[src/rtl/gt_tx_bringup_sequencer.sv]
// ---------------------------------------------------------------------------
// gt_tx_bringup_sequencer
//
// Brings up the TX side of a transceiver wizard and supervises it. The
// sequence is: hold reset_all, wait for TX reset done, wait for TX
// buffer-bypass alignment, wait for a run of clean cycles, then report the
// link as up. Any timeout, bypass error or status drop triggers a retry.
// After MAX_RETRIES consecutive retries the block parks in FAIL until
// enable is dropped.
//
// Ports
//   clock                  in   free-running clock, rising edge
//   reset                  in   synchronous, active-high
//   enable                 in   request to bring up and hold the TX link
//   gt_reset_all           out  wizard reset_all (registered)
//   gt_reset_tx_done       in   wizard TX reset done (asynchronous)
//   gt_buffbypass_tx_done  in   TX buffer-bypass done (asynchronous)
//   gt_buffbypass_tx_error in   TX buffer-bypass error (asynchronous)
//   link_up                out  link stable and usable (registered)
//   link_fail              out  retries exhausted (registered)
//   retry_count[3:0]       out  retries consumed since IDLE or last UP
//   state[2:0]             out  current state encoding
// ---------------------------------------------------------------------------
module gt_tx_bringup_sequencer #(
  parameter int unsigned RESET_CYCLES   = 16,
  parameter int unsigned TIMEOUT_CYCLES = 1000000,
  parameter int unsigned STABLE_CYCLES  = 1024,
  parameter int unsigned MAX_RETRIES    = 3
) (
  input  logic       clock,
  input  logic       reset,
  input  logic       enable,
  output logic       gt_reset_all,
  input  logic       gt_reset_tx_done,
  input  logic       gt_buffbypass_tx_done,
  input  logic       gt_buffbypass_tx_error,
  output logic       link_up,
  output logic       link_fail,
  output logic [3:0] retry_count,
  output logic [2:0] state
);

  typedef enum logic [2:0] {
    ST_IDLE     = 3'd0,
    ST_RESET    = 3'd1,
    ST_WAIT_TX  = 3'd2,
    ST_WAIT_BYP = 3'd3,
    ST_STABLE   = 3'd4,
    ST_UP       = 3'd5,
    ST_FAIL     = 3'd6
  } state_e;

  // The timer only has to reach the largest per-state limit before saturating.
  localparam int unsigned MAX_LIMIT_0 = (RESET_CYCLES > TIMEOUT_CYCLES) ? RESET_CYCLES : TIMEOUT_CYCLES;
  localparam int unsigned MAX_LIMIT   = (MAX_LIMIT_0 > STABLE_CYCLES) ? MAX_LIMIT_0 : STABLE_CYCLES;
  localparam int unsigned TW          = $clog2(MAX_LIMIT + 1);

  // A state exits on the cycle whose timer value is limit-1, so it lasts
  // exactly 'limit' cycles.
  localparam logic [TW-1:0] RST_LAST = TW'(RESET_CYCLES - 1);
  localparam logic [TW-1:0] TO_LAST  = TW'(TIMEOUT_CYCLES - 1);
  localparam logic [TW-1:0] STB_LAST = TW'(STABLE_CYCLES - 1);
  localparam logic [TW-1:0] TMR_MAX  = {TW{1'b1}};
  localparam logic [3:0]    RETRY_LIM = 4'(MAX_RETRIES);

  logic [1:0]    tx_done_sync_q;
  logic [1:0]    byp_done_sync_q;
  logic [1:0]    byp_err_sync_q;
  logic          tx_done_s;
  logic          byp_done_s;
  logic          byp_err_s;
  logic          link_bad_s;

  state_e        state_q, state_d;
  logic [TW-1:0] timer_q, timer_d;
  logic [3:0]    retry_q, retry_d;
  logic          retry_req_s;
  logic          gt_reset_all_q;
  logic          link_up_q;
  logic          link_fail_q;

  // Two-flop synchronizers for the asynchronous wizard status inputs.
  always_ff @(posedge clock) begin
    if (reset) begin
      tx_done_sync_q  <= 2'b00;
      byp_done_sync_q <= 2'b00;
      byp_err_sync_q  <= 2'b00;
    end else begin
      tx_done_sync_q  <= {tx_done_sync_q[0],  gt_reset_tx_done};
      byp_done_sync_q <= {byp_done_sync_q[0], gt_buffbypass_tx_done};
      byp_err_sync_q  <= {byp_err_sync_q[0],  gt_buffbypass_tx_error};
    end
  end

  assign tx_done_s  = tx_done_sync_q[1];
  assign byp_done_s = byp_done_sync_q[1];
  assign byp_err_s  = byp_err_sync_q[1];

  // Condition that invalidates a STABLE/UP link.
  assign link_bad_s = ~tx_done_s | ~byp_done_s | byp_err_s;

  // Next-state, retry counter and timer computation.
  always_comb begin
    state_d     = state_q;
    retry_d     = retry_q;
    retry_req_s = 1'b0;

    case (state_q)
      ST_IDLE: begin
        retry_d = 4'd0;
        if (enable) begin
          state_d = ST_RESET;
        end else begin
          state_d = ST_IDLE;
        end
      end
      ST_RESET: begin
        if (timer_q >= RST_LAST) begin
          state_d = ST_WAIT_TX;
        end else begin
          state_d = ST_RESET;
        end
      end
      ST_WAIT_TX: begin
        if (tx_done_s) begin
          state_d = ST_WAIT_BYP;
        end else if (timer_q >= TO_LAST) begin
          retry_req_s = 1'b1;
        end else begin
          state_d = ST_WAIT_TX;
        end
      end
      ST_WAIT_BYP: begin
        // Error wins over done when both are seen in the same cycle.
        if (byp_err_s) begin
          retry_req_s = 1'b1;
        end else if (byp_done_s) begin
          state_d = ST_STABLE;
        end else if (timer_q >= TO_LAST) begin
          retry_req_s = 1'b1;
        end else begin
          state_d = ST_WAIT_BYP;
        end
      end
      ST_STABLE: begin
        if (link_bad_s) begin
          retry_req_s = 1'b1;
        end else if (timer_q >= STB_LAST) begin
          state_d = ST_UP;
          retry_d = 4'd0;
        end else begin
          state_d = ST_STABLE;
        end
      end
      ST_UP: begin
        if (link_bad_s) begin
          retry_req_s = 1'b1;
        end else begin
          state_d = ST_UP;
        end
      end
      ST_FAIL: begin
        state_d = ST_FAIL;
      end
      default: begin
        state_d = ST_IDLE;
        retry_d = 4'd0;
      end
    endcase

    if (retry_req_s) begin
      if (retry_q == RETRY_LIM) begin
        state_d = ST_FAIL;
      end else begin
        state_d = ST_RESET;
        retry_d = retry_q + 4'd1;
      end
    end else begin
      retry_d = retry_d;
    end

    // Dropping enable overrides everything and clears the retry history
    // on the way into IDLE.
    if (!enable) begin
      state_d = ST_IDLE;
      retry_d = 4'd0;
    end else begin
      state_d = state_d;
    end

    if (state_d != state_q) begin
      timer_d = '0;
    end else if (timer_q == TMR_MAX) begin
      timer_d = timer_q;
    end else begin
      timer_d = timer_q + TW'(1);
    end
  end

  // State, timer, retry counter and registered outputs.
  always_ff @(posedge clock) begin
    if (reset) begin
      state_q        <= ST_IDLE;
      timer_q        <= '0;
      retry_q        <= 4'd0;
      gt_reset_all_q <= 1'b1;
      link_up_q      <= 1'b0;
      link_fail_q    <= 1'b0;
    end else begin
      state_q        <= state_d;
      timer_q        <= timer_d;
      retry_q        <= retry_d;
      gt_reset_all_q <= (state_d == ST_IDLE) || (state_d == ST_RESET) || (state_d == ST_FAIL);
      link_up_q      <= (state_d == ST_UP);
      link_fail_q    <= (state_d == ST_FAIL);
    end
  end

  assign gt_reset_all = gt_reset_all_q;
  assign link_up      = link_up_q;
  assign link_fail    = link_fail_q;
  assign retry_count  = retry_q;
  assign state        = state_q;

endmodule
[config.mk]
export PLATFORM = ihp-sg13g2
export DESIGN_NAME = gt_tx_bringup_sequencer
export DESIGN_NICKNAME = d
export VERILOG_FILES = /design/src/rtl/gt_tx_bringup_sequencer.sv
export SDC_FILE = /design/constraint.sdc
export NUM_CORES = 1
export LEC_CHECK = 0
export BUFFER_PORTS_ARGS = -buffer_cell sg13g2_buf_2
export CAP_MARGIN = 10
export CORE_ASPECT_RATIO = 1.25
export CORE_MARGIN = 22
export CORE_UTILIZATION = 31
export CTS_BUF_LIST = sg13g2_buf_4
export DETAILED_ROUTE_END_ITERATION = 6
export HOLD_SLACK_MARGIN = 0.02
export PLACE_DENSITY = 0.45
export SETUP_SLACK_MARGIN = 0.3
export SLEW_MARGIN = 20
export SYNTH_ARGS = -nofsm -noshare
export SYNTH_HDL_FRONTEND = slang
export SYNTH_SLANG_ARGS = --single-unit
[constraint.sdc]
create_clock -name clock -period 1.9 [get_ports clock]
set_clock_uncertainty 0.1 [all_clocks]
set_input_delay 0.475 -clock clock [delete_from_list [all_inputs] [get_ports clock]]
set_output_delay 0.475 -clock clock [all_outputs]
set_load 0.05 [all_outputs]
== Word-level counts from Yosys, hierarchy flattened ==
Cells that the tools add are included.

* Register bits after elaboration: 36
* Input port bits: 6
* Output and inout port bits: 10

* $add $sub $neg: 2
* Magnitude comparators: 3
* Eq/ne operators: 12
* Muxes and demuxes: 24
* Bitwise logic cells: 5
* Reductions and logical operators: 8

{| class="wikitable"
|+ Operators with widths
! kind !! number
|-
| 3-bit 2-to-1 mux || 10
|-
| 3-bit one-hot mux with 7 select lines || 1
|-
| 20-bit by 1-bit adder with 20-bit output (second input constant) || 1
|-
| 20-bit equality test (second input constant) || 1
|-
| 20-bit by 10-bit greater-or-equal comparator with 1-bit output (second input constant) || 1
|-
| 20-bit greater-or-equal comparator (second input constant) || 1
|-
| 20-bit by 4-bit greater-or-equal comparator with 1-bit output (second input constant) || 1
|-
| 4-bit 2-to-1 mux || 4
|-
| 3-bit equality test (second input constant) || 5
|-
| 4-bit one-hot mux with 2 select lines || 1
|-
| 3-bit by 1-bit equality test with 1-bit output (second input constant) || 2
|-
| 3-bit by 2-bit equality test with 1-bit output (second input constant) || 2
|-
| 3-bit logical NOT || 2
|-
| 1-bit 2-to-1 mux || 6
|-
| 2-bit OR reduction || 3
|-
| 5-bit OR reduction || 1
|-
| 4-bit by 1-bit adder with 4-bit output (second input constant) || 1
|-
| 4-bit by 2-bit equality test with 1-bit output (second input constant) || 1
|-
| 3-bit != test || 1
|-
| 1-bit NOT || 3
|-
| 1-bit one-hot mux with 3 select lines || 1
|-
| 1-bit logical OR || 2
|-
| 2-bit 2-to-1 mux || 1
|-
| 1-bit bitwise OR || 2
|}

== Longest topological paths before layout ==
Gate-level depths: netlist of run 1.

* Depth after elaboration: 10
* Depth in mapped cells: 9
* Depth with buffers taken out: 7

== Worst setup path after synthesis of run 1 ==
Ideal clock, no wire load.

* Path kind: register to register
* Start: register state_q[1], in the netlist state[1]
* End: register timer_q[4]
* Library setup time: 0.135 ns
* Arrival time: 1.603 ns
* Data required time: 1.665 ns
* Slack: 0.062 ns
* Stages on the path, launching flop included: 10
* Buffers on the path: 2
* Clock period less this slack: 1.838 ns
* Cells stage by stage: dfrbpq_1 > buf_8 > inv_1 > or4_1 > o21ai_1 > a22oi_1 > or4_1 > mux2_2 > buf_8 > nor4_2

* Word-level cells in the longest chain between the ends: 8
* Elaborated cells on any way between the ends: 21
* Those cells by class: eq/ne: 7; mux: 11; reduce/logical: 3

{| class="wikitable"
|+ RTL lines
! item !! line !! text
|-
| start, declared || 74 || <nowiki>state_e state_q, state_d;</nowiki>
|-
| start signal, assigned || 210 || <nowiki>state_q <= state_d;</nowiki>
|-
| 3-bit 2-to-1 mux || 139 || <nowiki>end else if (timer_q >= TO_LAST) begin</nowiki>
|-
| 3-bit 2-to-1 mux || 137 || <nowiki>end else if (byp_done_s) begin</nowiki>
|-
| 3-bit 2-to-1 mux || 135 || <nowiki>if (byp_err_s) begin</nowiki>
|-
| 3-bit one-hot mux with 7 select lines || 108 || <nowiki>case (state_q)</nowiki>
|-
| 3-bit 2-to-1 mux || 171 || <nowiki>if (retry_req_s) begin</nowiki>
|-
| 3-bit 2-to-1 mux || 184 || <nowiki>if (!enable) begin</nowiki>
|-
| 3-bit != test * || 191 || <nowiki>if (state_d != state_q) begin</nowiki>
|-
| 2-bit OR reduction (no line) * || -- ||
|-
| end signal, assigned || 211 || <nowiki>timer_q <= timer_d;</nowiki>
|-
| end, declared || 75 || <nowiki>logic [TW-1:0] timer_q, timer_d;</nowiki>
|}

Mark *: on every way between the ends. The rest lies on a longest branch, timed or not.
A chain may end at the register's enable or synchronous reset.

== Worst setup path after layout of run 1 ==
* Start: register timer_q[6]
* End: register timer_q[4]

* Word-level cells in the longest chain between the ends: 9
* Elaborated cells on any way between the ends: 22
* Those cells by class: order compare: 3; eq/ne: 2; mux: 16; reduce/logical: 1

{| class="wikitable"
|+ RTL lines
! item !! line
|-
| 20-bit greater-or-equal comparator || 127, 139
|-
| 3-bit 2-to-1 mux / 1-bit 2-to-1 mux (equally long branches) || 139, 127
|-
| 3-bit 2-to-1 mux / 1-bit 2-to-1 mux (equally long branches) || 137
|-
| 3-bit 2-to-1 mux / 1-bit 2-to-1 mux (equally long branches) || 135
|-
| 3-bit one-hot mux with 7 select lines / 1-bit one-hot mux with 3 select lines (equally long branches) || 108
|-
| 3-bit 2-to-1 mux || 171
|-
| 3-bit 2-to-1 mux || 184
|-
| 3-bit != test || 191
|-
| 2-bit OR reduction (no line) || --
|}

Parallel ways exist; a longest one is shown, timed or not.

==> metrics.txt, run 1 <==
CP Launch Type=flop; min-delay src=byp_done_sync_q[0]$_SDFF_PP0_; 1st-iter DRT viols=70; critical-path cell list=or3_1 > a22oi_1 > nand3_1 > buf_1 > a21o_2 > a21oi_2 > mux2_2 > buf_8 > nor4_2; Reg2Reg Depth=9; width of the chip=145 um; run status=completed; dpl cells=300; largest net degree at the start of global routing=9; Syn. warnings=1; PwrDens=296 nW/um2; share of cells above drive strength 1=0.233; Max IR drop VDD=1760 uV; Synth Cell Area=3980 um2; Lkg Pwr=487 nW; n_diodes=0; Slew headroom=0.905; Mean Syn Cell Area=17.2 um2; via/cell ratio=5.47; Vias=1854; R2R Path End=timer_q[4]$_SDFFE_PP0N_; Final period util=0.923; Ports=16; #FFs+latches synth=36; RSZ-0062 raised after global routing=yes; drt drc=0; CTS Hold Bufs=0; WL final=7620 um; Overall Power=1.48 mW; Initial DRT Pass Iterations=4; Clk Latency, worst-skew pair=0.23 ns; first-pass GRT wire length=11800 um; DIE AREA=24800 um2; CTS tree=done; Port Buffers=15; vias in the first global route=1944; Gate Count Post-Synth=232; Hold Crit Class=flop to flop; Final ANT Viol Nets=0; ys flop type=dfrbpq_1; clock slew at reported path FFs=0.05 ns; Max-Cap Viols=0; flop2flop setup slack=0.15 ns; total number of H-tree levels=3; CTS sink cnt=36; Yosys cell types=36; CP arrival=1.74 ns; highest clock rate=570 MHz; setup slack after layout=0.146 ns; CTS Buf Count=9; Crit. End Element=flop; RR Startpoint=timer_q[6]$_SDFFE_PP0N_; Avg WL per Cell=22.5 um; Congestion Overflow GR=0; Die Ht=171 um; hpwl dp=5450 um; Crit-path slowest cell=mux2_2; Post-Layout Cell Count=339; Total GRT Usage=0.0437; Critical Path Sink=timer_q[4]$_SDFFE_PP0N_; Final Hold Viols=0; initial antenna violation count=0; clock buffer depth=2; Area Overhead vs Synth=25.5%; DP Area=4480 um2; Final setup viols=0; pins over their slew limit=0; Final min period=1.75 ns; std cell rows=33; CP peak stage delay=0.27 ns; Final GP Congestion=0.474; core area=12600 um2; Layout Nets=343; kind of critical path=flop to flop; max-fanout violation count=0; sequential element share of the synthesized area=0.443; Max Fanout on Critical Path=5; WP data required=1.88 ns; Design Area, Final=5000 um2; Critical Path Start=timer_q[6]$_SDFFE_PP0N_; tap cells=0; Starting Density=0.316; Slew @ Worst Pin=0.239 ns; Setup WS pre-CTS=-0.00313 ns; clock root buffer=buf_4
## per-layer routing
layer	global-route usage	part of all wire	wire length, um	vias to the layer above
Metal5	0	0	0	-
Metal2	0.112	0.57	4330	785
Metal4	0.00267	0.032	245	0
Metal3	0.0667	0.40	3050	31
Metal1	-	-	-	1038
## state kept, by name (all words and copies together), names as in the netlist
name / count
state: 3
byp_err_sync_q: 2
retry_count: 4
link_up: 1
timer_q: 20
gt_reset_all: 1
tx_done_sync_q: 2
link_fail: 1
byp_done_sync_q: 2
## per-stage QoR
step	hold slack (ns)	TNS, ns	utilization
floorplan	0.146	0	-
global placement	0.151	0	0.357
detailed placement	0.155	-0.00313	0.357
CTS	0.166	0	0.382
global route	0.168	0	0.397
finish	0.162	0	0.397
## placed cells by master (no fill, tap or decap), drive strengths merged, types with 3 or more instances in the layout
| master | instances |
|---|---|
| a21oi | 11 |
| a221oi | 3 |
| a22oi | 3 |
| and2 | 6 |
| and3 | 3 |
| buf | 79 |
| dfrbpq | 36 |
| inv | 15 |
| mux2 | 3 |
| nand2 | 15 |
| nand2b | 6 |
| nand3 | 16 |
| nand3b | 4 |
| nand4 | 8 |
| nor2 | 15 |
| nor2b | 11 |
| nor3 | 6 |
| nor4 | 22 |
| o21ai | 10 |
| or2 | 5 |
| or4 | 6 |
| tiehi | 36 |
| xnor2 | 6 |
| xor2 | 8 |
## worst min-delay path by stage
stage	to	slack (ns)	cells past startpoint
floorplan	byp_done_sync_q[1]$_SDFF_PP0_	0.15	1
detailed placement	tx_done_sync_q[1]$_SDFF_PP0_	0.15	1
global route	byp_done_sync_q[1]$_SDFF_PP0_	0.17	1
CTS	byp_done_sync_q[1]$_SDFF_PP0_	0.17	1
global placement	tx_done_sync_q[1]$_SDFF_PP0_	0.15	1
finish	byp_done_sync_q[1]$_SDFF_PP0_	0.16	1
## where the power goes
| group | internal (mW) | switching (mW) |
|---|---|---|
| Sequential | 1.03 | 0.00467 |
| Combinational | 0.0272 | 0.0419 |
| Clock | 0.180 | 0.195 |
## worst max-delay path, delay by kind of cell, from the launching register on
family | cells | cell delay (ns)
compound gates | 3 | 0.36
buf+inv | 2 | 0.21
flops | 1 | 0.21
mux | 1 | 0.27
simple gates | 3 | 0.45
## cells in the mapped netlist (6+ instances only)
| cell type | n | area share |
|---|---|---|
| dfrbpq_1 | 36 | 0.44 |
| nor4_2 | 20 | 0.11 |
| nand3_1 | 16 | 0.036 |
| nand2_1 | 15 | 0.027 |
| nor2_1 | 15 | 0.027 |
| a21oi_1 | 11 | 0.025 |
| inv_1 | 11 | 0.015 |
| nor2b_1 | 10 | 0.023 |
| o21ai_1 | 10 | 0.023 |
| nand4_1 | 8 | 0.022 |
| xor2_1 | 8 | 0.029 |
| and2_1 | 6 | 0.014 |
| nand2b_1 | 6 | 0.014 |
| xnor2_1 | 6 | 0.022 |
## cell type report
| type | count | area [um2] |
|---|---|---|
| Clock buffer | 9 | 131 |
| Clock inverter | 4 | 21.8 |
| Timing Repair Buffer | 70 | 686 |
| Multi-Input combinational cell | 173 | 2050 |
| Sequential cell | 36 | 1780 |
| Inverter | 11 | 65.3 |
| Tie cell | 36 | 261 |
| Fill cell | 821 | 7580 |
## logic make-up after synthesis
kind of cell              share of synthesized area
DFF                                           0.443
buffers and inverters                        0.0488
muxes                                        0.0141
and+or+nand+nor                               0.367
xor gates and xnor gates                     0.0511
AOI/OAI and AO/OA                            0.0738
other                                       0.00182
## repair_timing
| item | in CTS | in global routing |
|---|---|---|
| setup buffers | 16 | 10 |
| resized for setup | 11 | 17 |
| setup endpoints to repair | 28 | 28 |
| pin swaps | 9 | 13 |
(Power assumes the default switching activity.)
==> inputs of run 2 (changes only) <==
--- a/config.mk
+++ b/config.mk
@@ -5,6 +5,7 @@
 export SDC_FILE = /design/constraint.sdc
 export NUM_CORES = 1
 export LEC_CHECK = 0
+export ABC_AREA = 1
 export BUFFER_PORTS_ARGS = -buffer_cell sg13g2_buf_2
 export CAP_MARGIN = 10
 export CORE_ASPECT_RATIO = 1.25
==> metrics.txt, run 2 <==
Final min period=1.60 ns (was 1.75 ns); CP Launch Type=flop (unchanged); Seq pwr share=0.697 (was 0.699); Final ANT Viol Nets=0 (unchanged); share of cells above drive strength 1=0.309 (was 0.233); Final Hold Viols=0 (unchanged); hpwl dp=4960 um (was 5450 um); run status=completed (unchanged); Vias=1691 (was 1854); Max-Cap Viols=0 (unchanged); clock slew at reported path FFs=0.05 ns (about the same); Clk Latency, worst-skew pair=0.23 ns (about the same); Port Buffers=15 (unchanged); Final GP Congestion=0.502 (was 0.474); Syn. warnings=1 (unchanged); Max IR drop VDD=1640 uV (was 1760 uV); count leader, synth=dfrbpq_1 (unchanged); Slew headroom=0.902 (was 0.905); min-delay src=tx_done_sync_q[0]$_SDFF_PP0_ (was byp_done_sync_q[0]$_SDFF_PP0_); switching part of the total=0.160 (was 0.163); Yosys cell types=30 (was 36); dpl cells=308 (was 300); Clk network pwr share=0.250 (was 0.254); drt drc=0 (unchanged); P_int=1.25 mW (was 1.24 mW); Layout Nets=341 (was 343); Final setup viols=0 (unchanged); max FFs per register=20 (unchanged); top post-synthesis cells by area=dfrbpq_1, nor3_2, nand2_1, nor2_1, nand2_2 (was dfrbpq_1, nor4_2, nand3_1, xor2_1, nand2_1); area leader, netlist=dfrbpq_1 (unchanged); RSZ-0062 raised after global routing=yes (unchanged); clock root buffer=buf_4 (unchanged); fillers=807 (was 821); Synth Cell Area=3860 um2 (was 3980 um2); Initial DRT Pass Iterations=4 (unchanged); Design Area, Final=4700 um2 (was 5000 um2); most common cell after layout, fill and taps aside=tiehi (was buf_1); 1st-iter DRT viols=48 (was 70); total number of H-tree levels=3 (unchanged); Overall Power=1.48 mW (about the same); highest clock rate=624 MHz (was 570 MHz); Final period util=0.843 (was 0.923); Slew @ Worst Pin=0.246 ns (was 0.239 ns); Die Ht=169 um (was 171 um); #FFs+latches synth=36 (unchanged); Post-Layout Cell Count=340 (was 339); tap cells=0 (unchanged); sequential element share of the synthesized area=0.456 (was 0.443); Congestion Overflow GR=0 (unchanged); Avg WL per Cell=19.0 um (was 22.5 um); kind of critical path=flop to flop (unchanged); Gate Count Post-Synth=252 (was 232); via/cell ratio=4.97 (was 5.47); RR Startpoint=timer_q[1]$_SDFFE_PP0N_ (was timer_q[6]$_SDFFE_PP0N_); most frequent cells in the layout=tiehi, inv_1, nand2_1 (was buf_1, tiehi, dfrbpq_1); n_diodes=0 (unchanged); vias in the first global route=1722 (was 1944); ys flop type=dfrbpq_1 (unchanged); WL final=6460 um (was 7620 um); std cell rows=32 (was 33); Critical Path Start=timer_q[1]$_SDFFE_PP0N_ (was timer_q[6]$_SDFFE_PP0N_); top cell type's share of synthesized area=0.456 (was 0.443); Comb power frac=0.053 (was 0.047); DP Area=4250 um2 (was 4480 um2); Lkg Pwr=467 nW (was 487 nW); CTS sink cnt=36 (unchanged); Crit. End Element=flop (unchanged); CTS Buf Count=9 (unchanged); first-pass GRT wire length=10300 um (was 11800 um); Total GRT Usage=0.0396 (was 0.0437); Hold Crit Class=flop to flop (unchanged); pins over their slew limit=0 (unchanged); Setup TNS=0 ns (unchanged); CTS tree=done (unchanged); WP data required=1.90 ns (was 1.88 ns); clock buffer depth=2 (unchanged); max-fanout violation count=0 (unchanged); CP arrival=1.60 ns (was 1.74 ns); Max Fanout on Critical Path=5 (unchanged); Largest Register=timer_q (unchanged); width of the chip=144 um (was 145 um); NetSw=0.237 mW (was 0.242 mW); Mean Syn Cell Area=15.3 um2 (was 17.2 um2); Util after Layout=0.391 (was 0.397); initial antenna violation count=0 (unchanged); commonest cells in the netlist=dfrbpq_1, nand2_1, nor2_1 (was dfrbpq_1, nor4_2, nand3_1); Starting Density=0.322 (was 0.316); core area=12000 um2 (was 12600 um2); largest net degree at the start of global routing=9 (unchanged); Ports=16 (unchanged); PwrDens=316 nW/um2 (was 296 nW/um2); Area Overhead vs Synth=21.6% (was 25.5%); DIE AREA=24300 um2 (was 24800 um2)
## run 2: cell types whose count changed in the layout (fill, tap and decap cells not counted), sizes merged, moves of 5 or more
cell	previous run	this run
inv	15	35
or2	5	0
nand2	15	48
buf	79	52
nor3	6	28
and2	6	1
nand4	8	3
nor4	22	2
nor2	15	29
or4	6	0
## run 2: through the flow
step                      hold WS [ns]  setup WS, ns
final                            0.152         0.298
after global routing             0.165         0.153
after CTS                        0.154         0.304
after detailed placement         0.148         0.130
after global placement           0.148         0.135
after floorplan                  0.146         0.351
## run 2: kinds of logic after synthesis
| family | count (synthesis) | synth area share |
|---|---|---|
| XOR/XNOR | 14 | 0.0526 |
| buffers and inverters | 34 | 0.0685 |
| AO/OA/AOI/OAI | 22 | 0.0554 |
| AND/OR/NAND/NOR | 145 | 0.365 |
| flip-flops | 36 | 0.456 |
| other | 1 | 0.00188 |
## run 2: area by class of cell
class	instances	area, um2	share of cell area
Clock buffer	9	131	0.0278
Clock inverter	7	38.1	0.00811
Inverter	28	169	0.0359
Multi-Input combinational cell	181	1880	0.401
Sequential cell	36	1780	0.380
Tie cell	36	261	0.0556
Timing Repair Buffer	43	434	0.0923
## run 2: worst max-delay path, cell delays in order, from the launching register on
cell      delay [ns]
dfrbpq_2        0.20
nand2_2         0.06
nor2_2          0.08
nand2_2         0.08
nand2_2         0.05
nand2_2         0.05
nand2_2         0.05
nand2_2         0.05
nor2b_1         0.07
nor2b_2         0.04
nand2_2         0.07
buf_1           0.09
buf_1           0.08
buf_1           0.07
buf_1           0.06
buf_2           0.08
nand4_1         0.09
a21oi_1         0.09
## run 2: layer usage
| layer | wire length, um | track usage | vias up |
|---|---|---|---|
| Metal1 | - | - | 975 |
| Metal2 | 3820 | 0.104 | 700 |
| Metal3 | 2530 | 0.0594 | 16 |
| Metal4 | 110 | 0 | 0 |
| Metal5 | 0 | 0 | - |
## run 2: timing repair
item,CTS,global route
hold buffers,0,0
setup endpoints to repair,21,21
pin swaps,5,7
cloned,0,0
setup buffers,5,11
gates resized for setup,21,18
## run 2: power groups by stage
stage | combinational (mW) | sequential [mW] | clock (mW)
6_report | 0.0786 | 1.04 | 0.371
3_3_place_gp | 0.0642 | 1.05 | 0
4_1_cts | 0.0761 | 1.03 | 0.392
3_5_place_dp | 0.0635 | 1.05 | 0
5_1_grt | 0.0865 | 1.03 | 0.426
2_1_floorplan | 0.0515 | 1.05 | 0
## run 2: worst paths after layout
kind                                                     end  slack [ns]  depth (start not counted)
worst min register to register  tx_done_sync_q[1]$_SDFF_PP0_        0.15                          1
worst min-delay path            tx_done_sync_q[1]$_SDFF_PP0_        0.15                          1
worst max-delay path               retry_count[2]$_SDFF_PP0_        0.30                         17
worst max register to register     retry_count[2]$_SDFF_PP0_        0.30                         17
